<file path="src/rtl/pov_pkg.sv">
// Shared constants for the POV vector update controller: packed vector layout and FSM encoding.
package pov_pkg;
    localparam int VEC_W = 74;
    localparam int POS_W = 15;
    localparam int DIR_W = 11;

    // Bit offsets (LSB) of each field, MSB-first packing.
    localparam int PLAYER_X_LSB = 59;
    localparam int PLAYER_Y_LSB = 44;
    localparam int FACING_X_LSB = 33;
    localparam int FACING_Y_LSB = 22;
    localparam int VPLANE_X_LSB = 11;
    localparam int VPLANE_Y_LSB = 0;

    localparam int SRC_SPI  = 0;
    localparam int SRC_HOST = 1;

    typedef enum logic [1:0] {
        ST_IDLE = 2'd0,
        ST_LOAD = 2'd1,
        ST_HOLD = 2'd2
    } state_t;
endpackage

</file>
<file path="src/rtl/pov_rr_arb2.sv">
// Two-input round-robin selector; req[0] is SPI, req[1] is host. A tie goes to the side not granted last.
module pov_rr_arb2 (
    input  logic       clk,
    input  logic       reset,
    input  logic [1:0] req,
    input  logic       advance,
    output logic [1:0] grant
);
    logic last_host;

    always_comb begin
        grant = 2'b00;
        case (req)
            2'b01:   grant = 2'b01;
            2'b10:   grant = 2'b10;
            2'b11:   grant = last_host ? 2'b01 : 2'b10;
            default: grant = 2'b00;
        endcase
    end

    // Starts as "host last" so SPI wins the first tie.
    always_ff @(posedge clk) begin
        if (reset)
            last_host <= 1'b1;
        else if (advance && (grant != 2'b00))
            last_host <= grant[1];
    end
endmodule

</file>
<file path="src/rtl/pov_update_ctrl.sv">
// Frame-synchronous vector update controller: arbitrates SPI/host vector sets at frame end.
// Optional per-source load counters are built when POV_UPDATE_STATS_EN is defined.
module pov_update_ctrl #(
    parameter int VEC_W = 74,
    parameter int GUARD = 4
) (
    input  logic             clk,
    input  logic             reset,
    input  logic             i_frame_end,
    input  logic             i_spi_valid,
    input  logic [VEC_W-1:0] i_spi_vec,
    output logic             o_spi_ack,
    input  logic             i_host_valid,
    input  logic [VEC_W-1:0] i_host_vec,
    output logic             o_host_ack,
    output logic             o_load,
    output logic [VEC_W-1:0] o_vec,
    output logic             o_busy,
    output logic             o_overrun,
    output logic [7:0]       o_spi_loads,
    output logic [7:0]       o_host_loads
);
    import pov_pkg::*;

    state_t     state, state_nxt;
    logic [1:0] req, grant, grant_q;
    logic [3:0] hold_cnt;
    logic       start;

    assign req   = {i_host_valid, i_spi_valid};
    assign start = (state == ST_IDLE) && i_frame_end && (req != 2'b00);

    pov_rr_arb2 u_arb (
        .clk     (clk),
        .reset   (reset),
        .req     (req),
        .advance (start),
        .grant   (grant)
    );

    always_comb begin
        state_nxt = state;
        case (state)
            ST_IDLE: if (start) state_nxt = ST_LOAD;
            ST_LOAD: state_nxt = ST_HOLD;
            ST_HOLD: if (hold_cnt == 4'd0) state_nxt = ST_IDLE;
            default: state_nxt = ST_IDLE;
        endcase
    end

    always_ff @(posedge clk) begin
        if (reset) begin
            state     <= ST_IDLE;
            grant_q   <= 2'b00;
            o_vec     <= '0;
            hold_cnt  <= 4'd0;
            o_overrun <= 1'b0;
        end else begin
            state <= state_nxt;
            if (start) begin
                grant_q <= grant;
                o_vec   <= grant[SRC_HOST] ? i_host_vec : i_spi_vec;
            end
            if (state == ST_LOAD)
                hold_cnt <= 4'(GUARD - 1);
            else if ((state == ST_HOLD) && (hold_cnt != 4'd0))
                hold_cnt <= hold_cnt - 4'd1;
            // Frame ends arriving while busy are dropped but remembered.
            if ((state != ST_IDLE) && i_frame_end)
                o_overrun <= 1'b1;
        end
    end

    // Reset masks the load strobe even if it lands while in LOAD.
    assign o_load     = (state == ST_LOAD) && !reset;
    assign o_spi_ack  = o_load && grant_q[SRC_SPI];
    assign o_host_ack = o_load && grant_q[SRC_HOST];
    assign o_busy     = (state != ST_IDLE);

`ifdef POV_UPDATE_STATS_EN
    logic [7:0] spi_cnt, host_cnt;

    always_ff @(posedge clk) begin
        if (reset) begin
            spi_cnt  <= 8'd0;
            host_cnt <= 8'd0;
        end else begin
            if (o_spi_ack && (spi_cnt != 8'hFF))
                spi_cnt <= spi_cnt + 8'd1;
            if (o_host_ack && (host_cnt != 8'hFF))
                host_cnt <= host_cnt + 8'd1;
        end
    end

    assign o_spi_loads  = spi_cnt;
    assign o_host_loads = host_cnt;
`else
    assign o_spi_loads  = 8'd0;
    assign o_host_loads = 8'd0;
`endif
endmodule

</file>
<file path="config.mk">
export PLATFORM = ihp-sg13g2
export DESIGN_NAME = pov_update_ctrl
export DESIGN_NICKNAME = d
export VERILOG_FILES = /design/src/rtl/pov_pkg.sv /design/src/rtl/pov_rr_arb2.sv /design/src/rtl/pov_update_ctrl.sv
export SDC_FILE = /design/constraint.sdc
export NUM_CORES = 1
export LEC_CHECK = 0
export BUFFER_PORTS_ARGS = -buffer_cell sg13g2_buf_2
export CAP_MARGIN = 25
export CORE_MARGIN = 35
export CORE_UTILIZATION = 25
export CTS_CLUSTER_SIZE = 6
export DETAILED_ROUTE_END_ITERATION = 8
export SETUP_SLACK_MARGIN = 0.2
export SYNTH_ARGS = -nofsm -noshare
export SYNTH_HDL_FRONTEND = slang
export SYNTH_SLANG_ARGS = --single-unit
</file>
<file path="constraint.sdc">
create_clock -name clk -period 1.1 [get_ports clk]
set_input_delay 0.11 -clock clk [delete_from_list [all_inputs] [get_ports clk]]
set_output_delay 0.11 -clock clk [all_outputs]
set_load 0.005 [all_outputs]
</file>
* Word-level counts from Yosys, hierarchy flattened
Cells that the tools add are included.
** Storage, ports and cells
- Logic and storage cells :: 41
- Flip-flop bits (word level) :: 84
** Operators by class
- Reductions and logical operators :: 18
- Add/sub/neg operators :: 1
- Eq/ne operators :: 7
- Muxes and demuxes :: 8
** Operator list (number)
- $mux W74 :: 1
- $pmux W2 S3 :: 2
- $mux W2 :: 5
- $logic_and A1 B1 Y1 :: 8
- $reduce_bool A2 Y1 :: 4
- $eq A2 B2 Y1 const B :: 3
- $eq A2 B1 Y1 const B :: 2
- $logic_not A4 Y1 :: 1
- $reduce_bool A4 Y1 :: 1
- $sub A4 B1 Y4 const B :: 1
- $logic_not A2 Y1 :: 1
- $ne A2 B1 Y1 const B :: 1
- $ne A2 B2 Y1 const B :: 1
- $reduce_and A2 Y1 :: 1
- $reduce_or A2 Y1 :: 1
- $logic_not A1 Y1 :: 1

* Depth between registers and ports, before layout
Gate-level depths: netlist of run 1.
- Depth in word-level cells :: 5
- Mapped depth :: 8

* Cells and area by module
From an unflattened synthesis of run 1, not the netlist that was laid out.
** Unflattened totals
- Cells, all modules :: 569
- Area total of the unflattened synthesis :: 9262.5 um^2
** By module, submodules not included
- pov_update_ctrl :: instances 1, area an instance 9139.1 um^2, cells an instance 560
- pov_rr_arb2 :: instances 1, area an instance 123.4 um^2, cells an instance 9

* Worst setup path after synthesis of run 1
No wires, ideal clock.
- Path kind :: reg2reg
- From :: reg state[0]
- To :: reg o_vec[0]
- Arrival :: 872 ps
- Clock period less this slack :: 995 ps
- Stages on the path, launching flop included :: 9
- Slack :: 105 ps
- Path through :: dfrbpq_1 -> buf_4 -> or2_1 -> or2_1 -> buf_2 -> buf_8 -> buf_4 -> a21oi_1 -> a21oi_1
** On the way
- Longest elaborated chain between the ends :: 3
** RTL lines
- from (decl) :: line pov_update_ctrl.sv:25 : state_t state, state_nxt;
- from (signal assigned) :: line pov_update_ctrl.sv:59 : state <= state_nxt;
- $logic_not A2 Y1 :: line pov_update_ctrl.sv:31 : assign start = (state == ST_IDLE) && i_frame_end && (req != 2'b00);
- $logic_and A1 B1 Y1 (2 in series) :: line pov_update_ctrl.sv:31
- to (signal assigned) :: line pov_update_ctrl.sv:62 : o_vec <= grant[SRC_HOST] ? i_host_vec : i_spi_vec;
- to (decl) :: line pov_update_ctrl.sv:17 : output logic [VEC_W-1:0] o_vec,
No other way between the ends.
A chain may end at the register's enable or synchronous reset.

* Worst setup path after layout of run 1
- From :: reg state[0]
- To :: out o_spi_ack
** On the way
- Longest elaborated chain between the ends :: 3
** RTL lines
- $eq A2 B1 Y1 :: line pov_update_ctrl.sv:75 : assign o_load = (state == ST_LOAD) && !reset;
- $logic_and A1 B1 Y1 :: line pov_update_ctrl.sv:75
- $logic_and A1 B1 Y1 :: line pov_update_ctrl.sv:76 : assign o_spi_ack = o_load && grant_q[SRC_SPI];
- to (decl) :: line pov_update_ctrl.sv:12 : output logic o_spi_ack,
No other way between the ends.

==> results.sh, run 1 <==
export IMPL_cp_data_required_time_ns=0.99
export IMPL_setup_ws_ns=0.0668
export IMPL_synth_top_area_frac=0.539
export IMPL_final_hold_viol_count=0
export IMPL_p_seq_frac=0.477
export IMPL_syn_inst=490
export IMPL_grt_first_pass_wirelength_mm=44.3
export IMPL_synth_area_top_cells="dfrbpq_1, a21oi_1, o21ai_1"
export IMPL_pre_cts_slack_ns=0.0298
export IMPL_cp_end_kind="primary output"
export IMPL_worstPathCellList="buf_8, nand2_2, nor2_2, and2_1, buf_2"
export IMPL_worstPathArrival_ns=0.92
export IMPL_synth_comb_area_leader="compound AO/OA/AOI/OAI gates"
export IMPL_hold_path_class="in2reg"
export IMPL_crit_family="simple AND/OR/NAND/NOR gates"
export IMPL_comb_power_share=0.180
export IMPL_ys_seq_area_frac=0.539
export IMPL_place_hpwl_mm=23.2
export IMPL_synth_xor_area_share=0
export IMPL_path_max_fanout=8
export IMPL_cts_buffers=17
export IMPL_drive_gt1_frac=0.402
export IMPL_synth_seq_cells=84
export IMPL_route_vias_total=5403
export IMPL_synthToLayoutAreaGrowth_pct=94.8
export IMPL_maxCapViolations=0
export IMPL_reg2reg_to="o_vec[44]"
export IMPL_clockRootBuffer="buf_8"
export IMPL_top_usage_layer="Metal2"
export IMPL_nNetsFinal=1151
export IMPL_cts_sinks=84
export IMPL_crit_slowest_cell="dfrbpq_2"
export IMPL_rows=45
export IMPL_htree_num_levels=4
export IMPL_final_max_slew_viol_count=0
export IMPL_switchingPower_w=0.00192
export IMPL_r2r_start="state[1]"
export IMPL_pwr_share_clk=0.343
export IMPL_fmax_ghz=0.968
export IMPL_synth_compound_area_frac=0.279
export IMPL_placed_area_um2=10700
export IMPL_place_congestion=0.596
export IMPL_switching_share=0.201
export IMPL_diodes=0
export IMPL_slew_headroom=0.922
export IMPL_finClkSkew_ns=0.00300
export IMPL_cp_depth=5
export IMPL_p_int_w=0.00763
export IMPL_path_class="reg2out"
export IMPL_fp_coreArea_um2=29700
export IMPL_synth_simple_area_share=0.107
export IMPL_avgSynthCellArea_um2=15.6
export IMPL_grt_usage=0.0695
export IMPL_top_level_ports=248
export IMPL_use_metal3=0.102
export IMPL_start_kind="flop"
export IMPL_max_stage_delay_ns=0.19
export IMPL_power_leakage_nw=1090
export IMPL_vias_per_cell=5.36
export IMPL_drcViolationCount=0
export IMPL_netlist_area_um2=7640
export IMPL_synth_cell_types=20
export IMPL_start_util=0.257
export IMPL_ir_drop_uv=16600
export IMPL_reg2reg_slack_ns=0.07
export IMPL_die_area_um2=59900
export IMPL_synth_top_area_cell="dfrbpq_1"
export IMPL_dieWidth_um=245
export IMPL_holdPathStages=3
export IMPL_rsz0062_at_grt="yes"
export IMPL_violations="fanout limit"
export IMPL_wl_mm=33.1
export IMPL_avgRoutedWirePerCell_um=32.8
export IMPL_p_per_area_nw_per_um2=642
export IMPL_drtIter0Drc=322
export IMPL_drv_fanout=1
export IMPL_reg2regPathDepth=6
export IMPL_hold_ws_ns=0.0138
export IMPL_cts_tree="built"
export IMPL_grt_ovfl_total=0
export IMPL_tightest_slew_ns=0.196
export IMPL_antenna_found_initial=0
export IMPL_grt_start_max_net_pins=17
export IMPL_path_buf_inv=2
export IMPL_tapCellCount=0
export IMPL_clk_pin_slew_ns=0.03
export IMPL_setup_viol=0
export IMPL_finalCritPeriodShare=0.939
export IMPL_use_metal4=0.00197
export IMPL_startpoint="state[0]"
export IMPL_critical_path_endpoint="o_spi_ack"
export IMPL_io_buffers=231
export IMPL_ant_nets=0
export IMPL_power_w=0.00955
export IMPL_cts_max_path_buffers=2
export IMPL_synthMuxAreaShare=0
export IMPL_metal2_usage=0.183
export IMPL_clk_latency_ns=0.30
export IMPL_die_h_um=245
export IMPL_grt_pass1_vias=5451
export IMPL_setup_tns_ns=0
export IMPL_status="complete, but fails checks"
export IMPL_finalInstanceArea_um2=14900
export IMPL_firstDrtPassIters=5
export IMPL_period_needed_ns=1.03
export IMPL_ys_warn_count=1
synth_stat cells:
cell type  count
nor2_2         1
and2_1         3
dfrbpq_1      84
nand2_1       82
buf_8          4
nand3b_1       2
buf_1         43
a21oi_1      154
buf_2          9
tielo          1
nand2b_1       1
a221oi_1       1
nor4_1         1
or2_1          4
o21ai_1       79
nand3_1        4
buf_4          4
inv_1          3
tiehi          1
nor2_1         9
cell usage in the layout, fill, tap and decap left out:
cell / instances
and2_2: 1
a21oi_1: 69
nand2_1: 76
buf_4: 5
nand3_1: 4
o21ai_1: 79
nor2_1: 7
nand3b_1: 2
inv_8: 1
nor2_2: 3
nand2b_1: 1
dfrbpq_1: 82
nor4_2: 1
buf_8: 21
tielo: 16
inv_1: 14
a21oi_2: 85
or2_2: 1
nand2_2: 6
tiehi: 84
buf_16: 29
buf_2: 250
a221oi_1: 1
or2_1: 3
dfrbpq_2: 2
dlygate4sd3_1: 127
buf_1: 36
and2_1: 2
cell families (layout without fill, tap and decap cells):
logic type | after synthesis | count (layout)
buf+inv | 63 | 483
flops | 84 | 84
other cells | 2 | 100
compound gates | 234 | 234
simple gates | 107 | 107
power by group through the flow:
stage / clock (W) / sequential, W / combinational (W)
2_1_floorplan: 0 / 0.00457 / 0.000464
3_3_place_gp: 0 / 0.00458 / 0.00106
3_5_place_dp: 0 / 0.00458 / 0.00106
4_1_cts: 0.00335 / 0.00455 / 0.00154
5_1_grt: 0.00349 / 0.00457 / 0.00186
6_report: 0.00327 / 0.00455 / 0.00172
worst min-delay path by stage:
stage,start,to,slack [ns]
global route,i_spi_vec[45],o_vec[45],-0.0007
floorplan,i_host_vec[32],o_vec[32],0.21
finish,i_spi_vec[52],o_vec[52],0.01
CTS,i_spi_vec[32],o_vec[32],0.000005
detailed placement,i_host_vec[42],o_vec[42],0.28
global placement,o_overrun,o_overrun,0.28
layer usage:
| layer | share of wire | wire length, um | up-vias |
|---|---|---|---|
| Metal1 | - | - | 2677 |
| Metal2 | 0.56 | 18600 | 2509 |
| Metal3 | 0.39 | 13000 | 217 |
| Metal4 | 0.043 | 1420 | 0 |
| Metal5 | 0 | 0 | - |
worst register-to-register path, stage delays in order (launching register included):
cell and delay, ns:
dfrbpq_2 0.19, or2_1 0.14, or2_2 0.22, buf_16 0.12, buf_16 0.09, a21oi_2 0.08
a21oi_2 0.08
what timing repair did:
action | in CTS | in global routing
gates resized for setup | 106 | 67
pin swaps | 37 | 26
hold buffers | 114 | 13
endpoints found under the setup margin | 78 | 83
setup buffers | 15 | 8
hold endpoints to repair | 75 | 13
cell type report:
class / instances / area, um2
fill: 1616 / 14800
timing repair buffer: 451 / 5740
sequential: 84 / 4120
multi-input combinational: 341 / 3450
clock buffer: 17 / 749
tie: 100 / 726
clock inverter: 12 / 65.3
inverter: 3 / 29.0
state kept, by name, summed over array words and instances, names as in the netlist:
| signal | flops |
|---|---|
| hold_cnt | 4 |
| state | 2 |
| o_vec | 74 |
| o_overrun | 1 |
| u_arb.last_host | 1 |
| grant_q | 2 |
stage by stage:
stage / cells / util
after floorplan: 588 / -
after global placement: 829 / 0.358
after detailed placement: 829 / 0.358
after CTS: 987 / 0.478
after global routing: 1008 / 0.501
final: 1008 / 0.501
No activity file was read; power rests on OpenSTA's default activity.
==> inputs of run 2 (changes only) <==
ABC_AREA = 1   (was default)
==> results.sh, run 2 <==
export IMPL_status="complete, but fails checks"
export IMPL_violations="fanout limit"
export IMPL_synth_top_area_cell="dfrbpq_1"
export IMPL_vias_per_cell=4.75
export IMPL_cp_end_kind="flop"
export IMPL_ant_nets=0
export IMPL_synthTopCellsByCount="nand2_1, nor2_1, dfrbpq_1"
export IMPL_worstPathCellList="nor2_2, nand2_2, nor2_2, buf_2, buf_8, buf_16, nand2_2, nor2_2, nor2_1"
export IMPL_fmax_ghz=0.982
export IMPL_reg2regPathDepth=9
export IMPL_grt_start_max_net_pins=17
export IMPL_firstDrtPassIters=4
export IMPL_cts_tree="built"
export IMPL_synth_seq_cells=84
export IMPL_layout_common_cells="buf_2, nand2_1, inv_1, nor2_1, tiehi"
export IMPL_use_metal4=0.000645
export IMPL_p_per_area_nw_per_um2=649
export IMPL_cpMostUsedCell="nor2_2"
export IMPL_path_class="reg2reg"
export IMPL_ys_seq_area_frac=0.422
export IMPL_tightest_slew_ns=0.187
export IMPL_slew_headroom=0.926
export IMPL_tapCellCount=0
export IMPL_clk_pin_slew_ns=0.03
export IMPL_largest_register="o_vec"
export IMPL_clockRootBuffer="buf_8"
export IMPL_io_buffers=231
export IMPL_cts_max_path_buffers=2
export IMPL_synth_area_top_cells="dfrbpq_1, nand2_1, nor2_1"
export IMPL_htree_num_levels=4
export IMPL_fin_cells=1192
export IMPL_synthToLayoutAreaGrowth_pct=49.9
export IMPL_final_max_slew_viol_count=0
export IMPL_cp_data_required_time_ns=1.29
export IMPL_synth_cell_types=20
export IMPL_maxCapViolations=0
export IMPL_synth_top_area_frac=0.422
export IMPL_ys_warn_count=1
export IMPL_start_kind="flop"
export IMPL_use_metal3=0.0888
export IMPL_netlist_area_um2=9760
export IMPL_setup_tns_ns=0
export IMPL_max_stage_delay_ns=0.20
export IMPL_multi_input_area_um2=4960
export IMPL_placed_area_um2=12700
export IMPL_power_leakage_nw=1540
export IMPL_hold_path_class="in2reg"
export IMPL_finalInstanceArea_um2=14600
export IMPL_final_common_cell="buf_2"
export IMPL_holdPathStages=4
export IMPL_cts_sinks=84
export IMPL_final_hold_viol_count=0
export IMPL_diodes=0
export IMPL_worstPathArrival_ns=1.21
export IMPL_start_util=0.257
export IMPL_power_w=0.00950
export IMPL_finClkSkew_ns=0.00675
export IMPL_post_synth_top_count_cell="nand2_1"
export IMPL_grt_first_pass_wirelength_mm=45.0
export IMPL_die_area_um2=71600
export IMPL_syn_inst=799
export IMPL_die_h_um=268
export IMPL_finalCritPeriodShare=0.926
export IMPL_largest_reg_flops=74
export IMPL_grt_pass1_vias=5800
export IMPL_path_buf_inv=3
export IMPL_wl_mm=32.2
export IMPL_cp_depth=9
export IMPL_avgSynthCellArea_um2=12.2
export IMPL_rsz0062_at_grt="yes"
export IMPL_drtIter0Drc=325
export IMPL_drv_fanout=1
export IMPL_rows=51
export IMPL_avgRoutedWirePerCell_um=27.0
export IMPL_grt_ovfl_total=0
export IMPL_metal2_usage=0.147
export IMPL_fill_cells=2527
export IMPL_route_vias_total=5664
export IMPL_cts_buffers=17
export IMPL_largestRegisters="o_vec: 74 flops, hold_cnt: 4 flops"
export IMPL_crit_slowest_cell="dfrbpq_2"
export IMPL_setup_viol=0
export IMPL_nNetsFinal=1335
export IMPL_drcViolationCount=0
export IMPL_top_level_ports=248
export IMPL_place_inst=1145
export IMPL_period_needed_ns=1.02
export IMPL_dieWidth_um=268
export IMPL_ir_drop_uv=41700
export IMPL_place_congestion=0.572
export IMPL_path_max_fanout=7
export IMPL_clk_latency_ns=0.30
export IMPL_place_hpwl_mm=26.7
export IMPL_synth_main_ff_cell="dfrbpq_1"
export IMPL_regArea_um2=4120
export IMPL_crit_family="simple AND/OR/NAND/NOR gates"
export IMPL_fp_coreArea_um2=38000
export IMPL_drive_gt1_frac=0.386
export IMPL_grt_usage=0.0575
export IMPL_top_usage_layer="Metal2"
export IMPL_antenna_found_initial=0
run 2: cell types whose count changed after synthesis, sizes merged, moves of 74 or more:
| cell | change |
|---|---|
| nand2 | +155 |
| nor2 | +154 |
| nand3 | +74 |
| a21oi | -150 |
| inv | +77 |
| o21ai | -78 |
| nor2b | +77 |
run 2: worst paths after layout:
kind / startpoint / to / slack (ns)
worst max-delay path: state[1] / o_vec[28] / 0.08
worst min register to register: o_overrun / o_overrun / 0.29
worst min-delay path: i_spi_vec[19] / o_vec[19] / 0.04
worst max register to register: state[1] / o_vec[28] / 0.08
run 2: layout make-up:
type	count	share of cell area
tie cells	100	0.0496
repair buffers	334	0.244
clock inverters	12	0.00447
clock buffers	17	0.0512
inverters	80	0.0306
multi-input cells	565	0.339
flip-flops and latches	84	0.282
run 2: worst register-to-register path, delay by kind of cell, from the launching register on:
kind | cells | stage delay [ns]
simple gates | 6 | 0.42
flops | 1 | 0.20
buf+inv | 3 | 0.30
run 2: stage by stage:
stage                      util  hold slack [ns]  setup slack [ns]
after CTS                 0.378          0.00674            0.0845
final                     0.385           0.0434            0.0819
after global routing      0.385           0.0138           0.00841
after detailed placement  0.334            0.275            0.0134
after floorplan               -            0.235             0.273
after global placement    0.334            0.272            0.0425
run 2: logic make-up after synthesis:
logic type      synth area share
simple gates               0.448
buf+inv                    0.124
flops                      0.422
compound gates           0.00465
other cells              0.00149
run 2: power breakdown:
part	internal (W)	switching, W	total [W]
registers	0.00445	0.0000805	0.00453
logic	0.000830	0.000847	0.00168
clock network	0.00221	0.00108	0.00329
total	0.00749	0.00201	0.00950
run 2: timing repair:
item                       CTS  global route
pin swaps                   44            55
setup buffers                9             6
hold endpoints to repair     3             0
hold buffers                 3             0
resized for setup          161            39
setup endpoints to repair   82            82
run 2: metal layers:
layer / part of all wire / up-vias / routed length [um]
Metal2: 0.56 / 2446 / 18000
Metal4: 0.026 / 0 / 846
Metal1: - / 3107 / -
Metal3: 0.41 / 111 / 13300
Metal5: 0 / - / 0
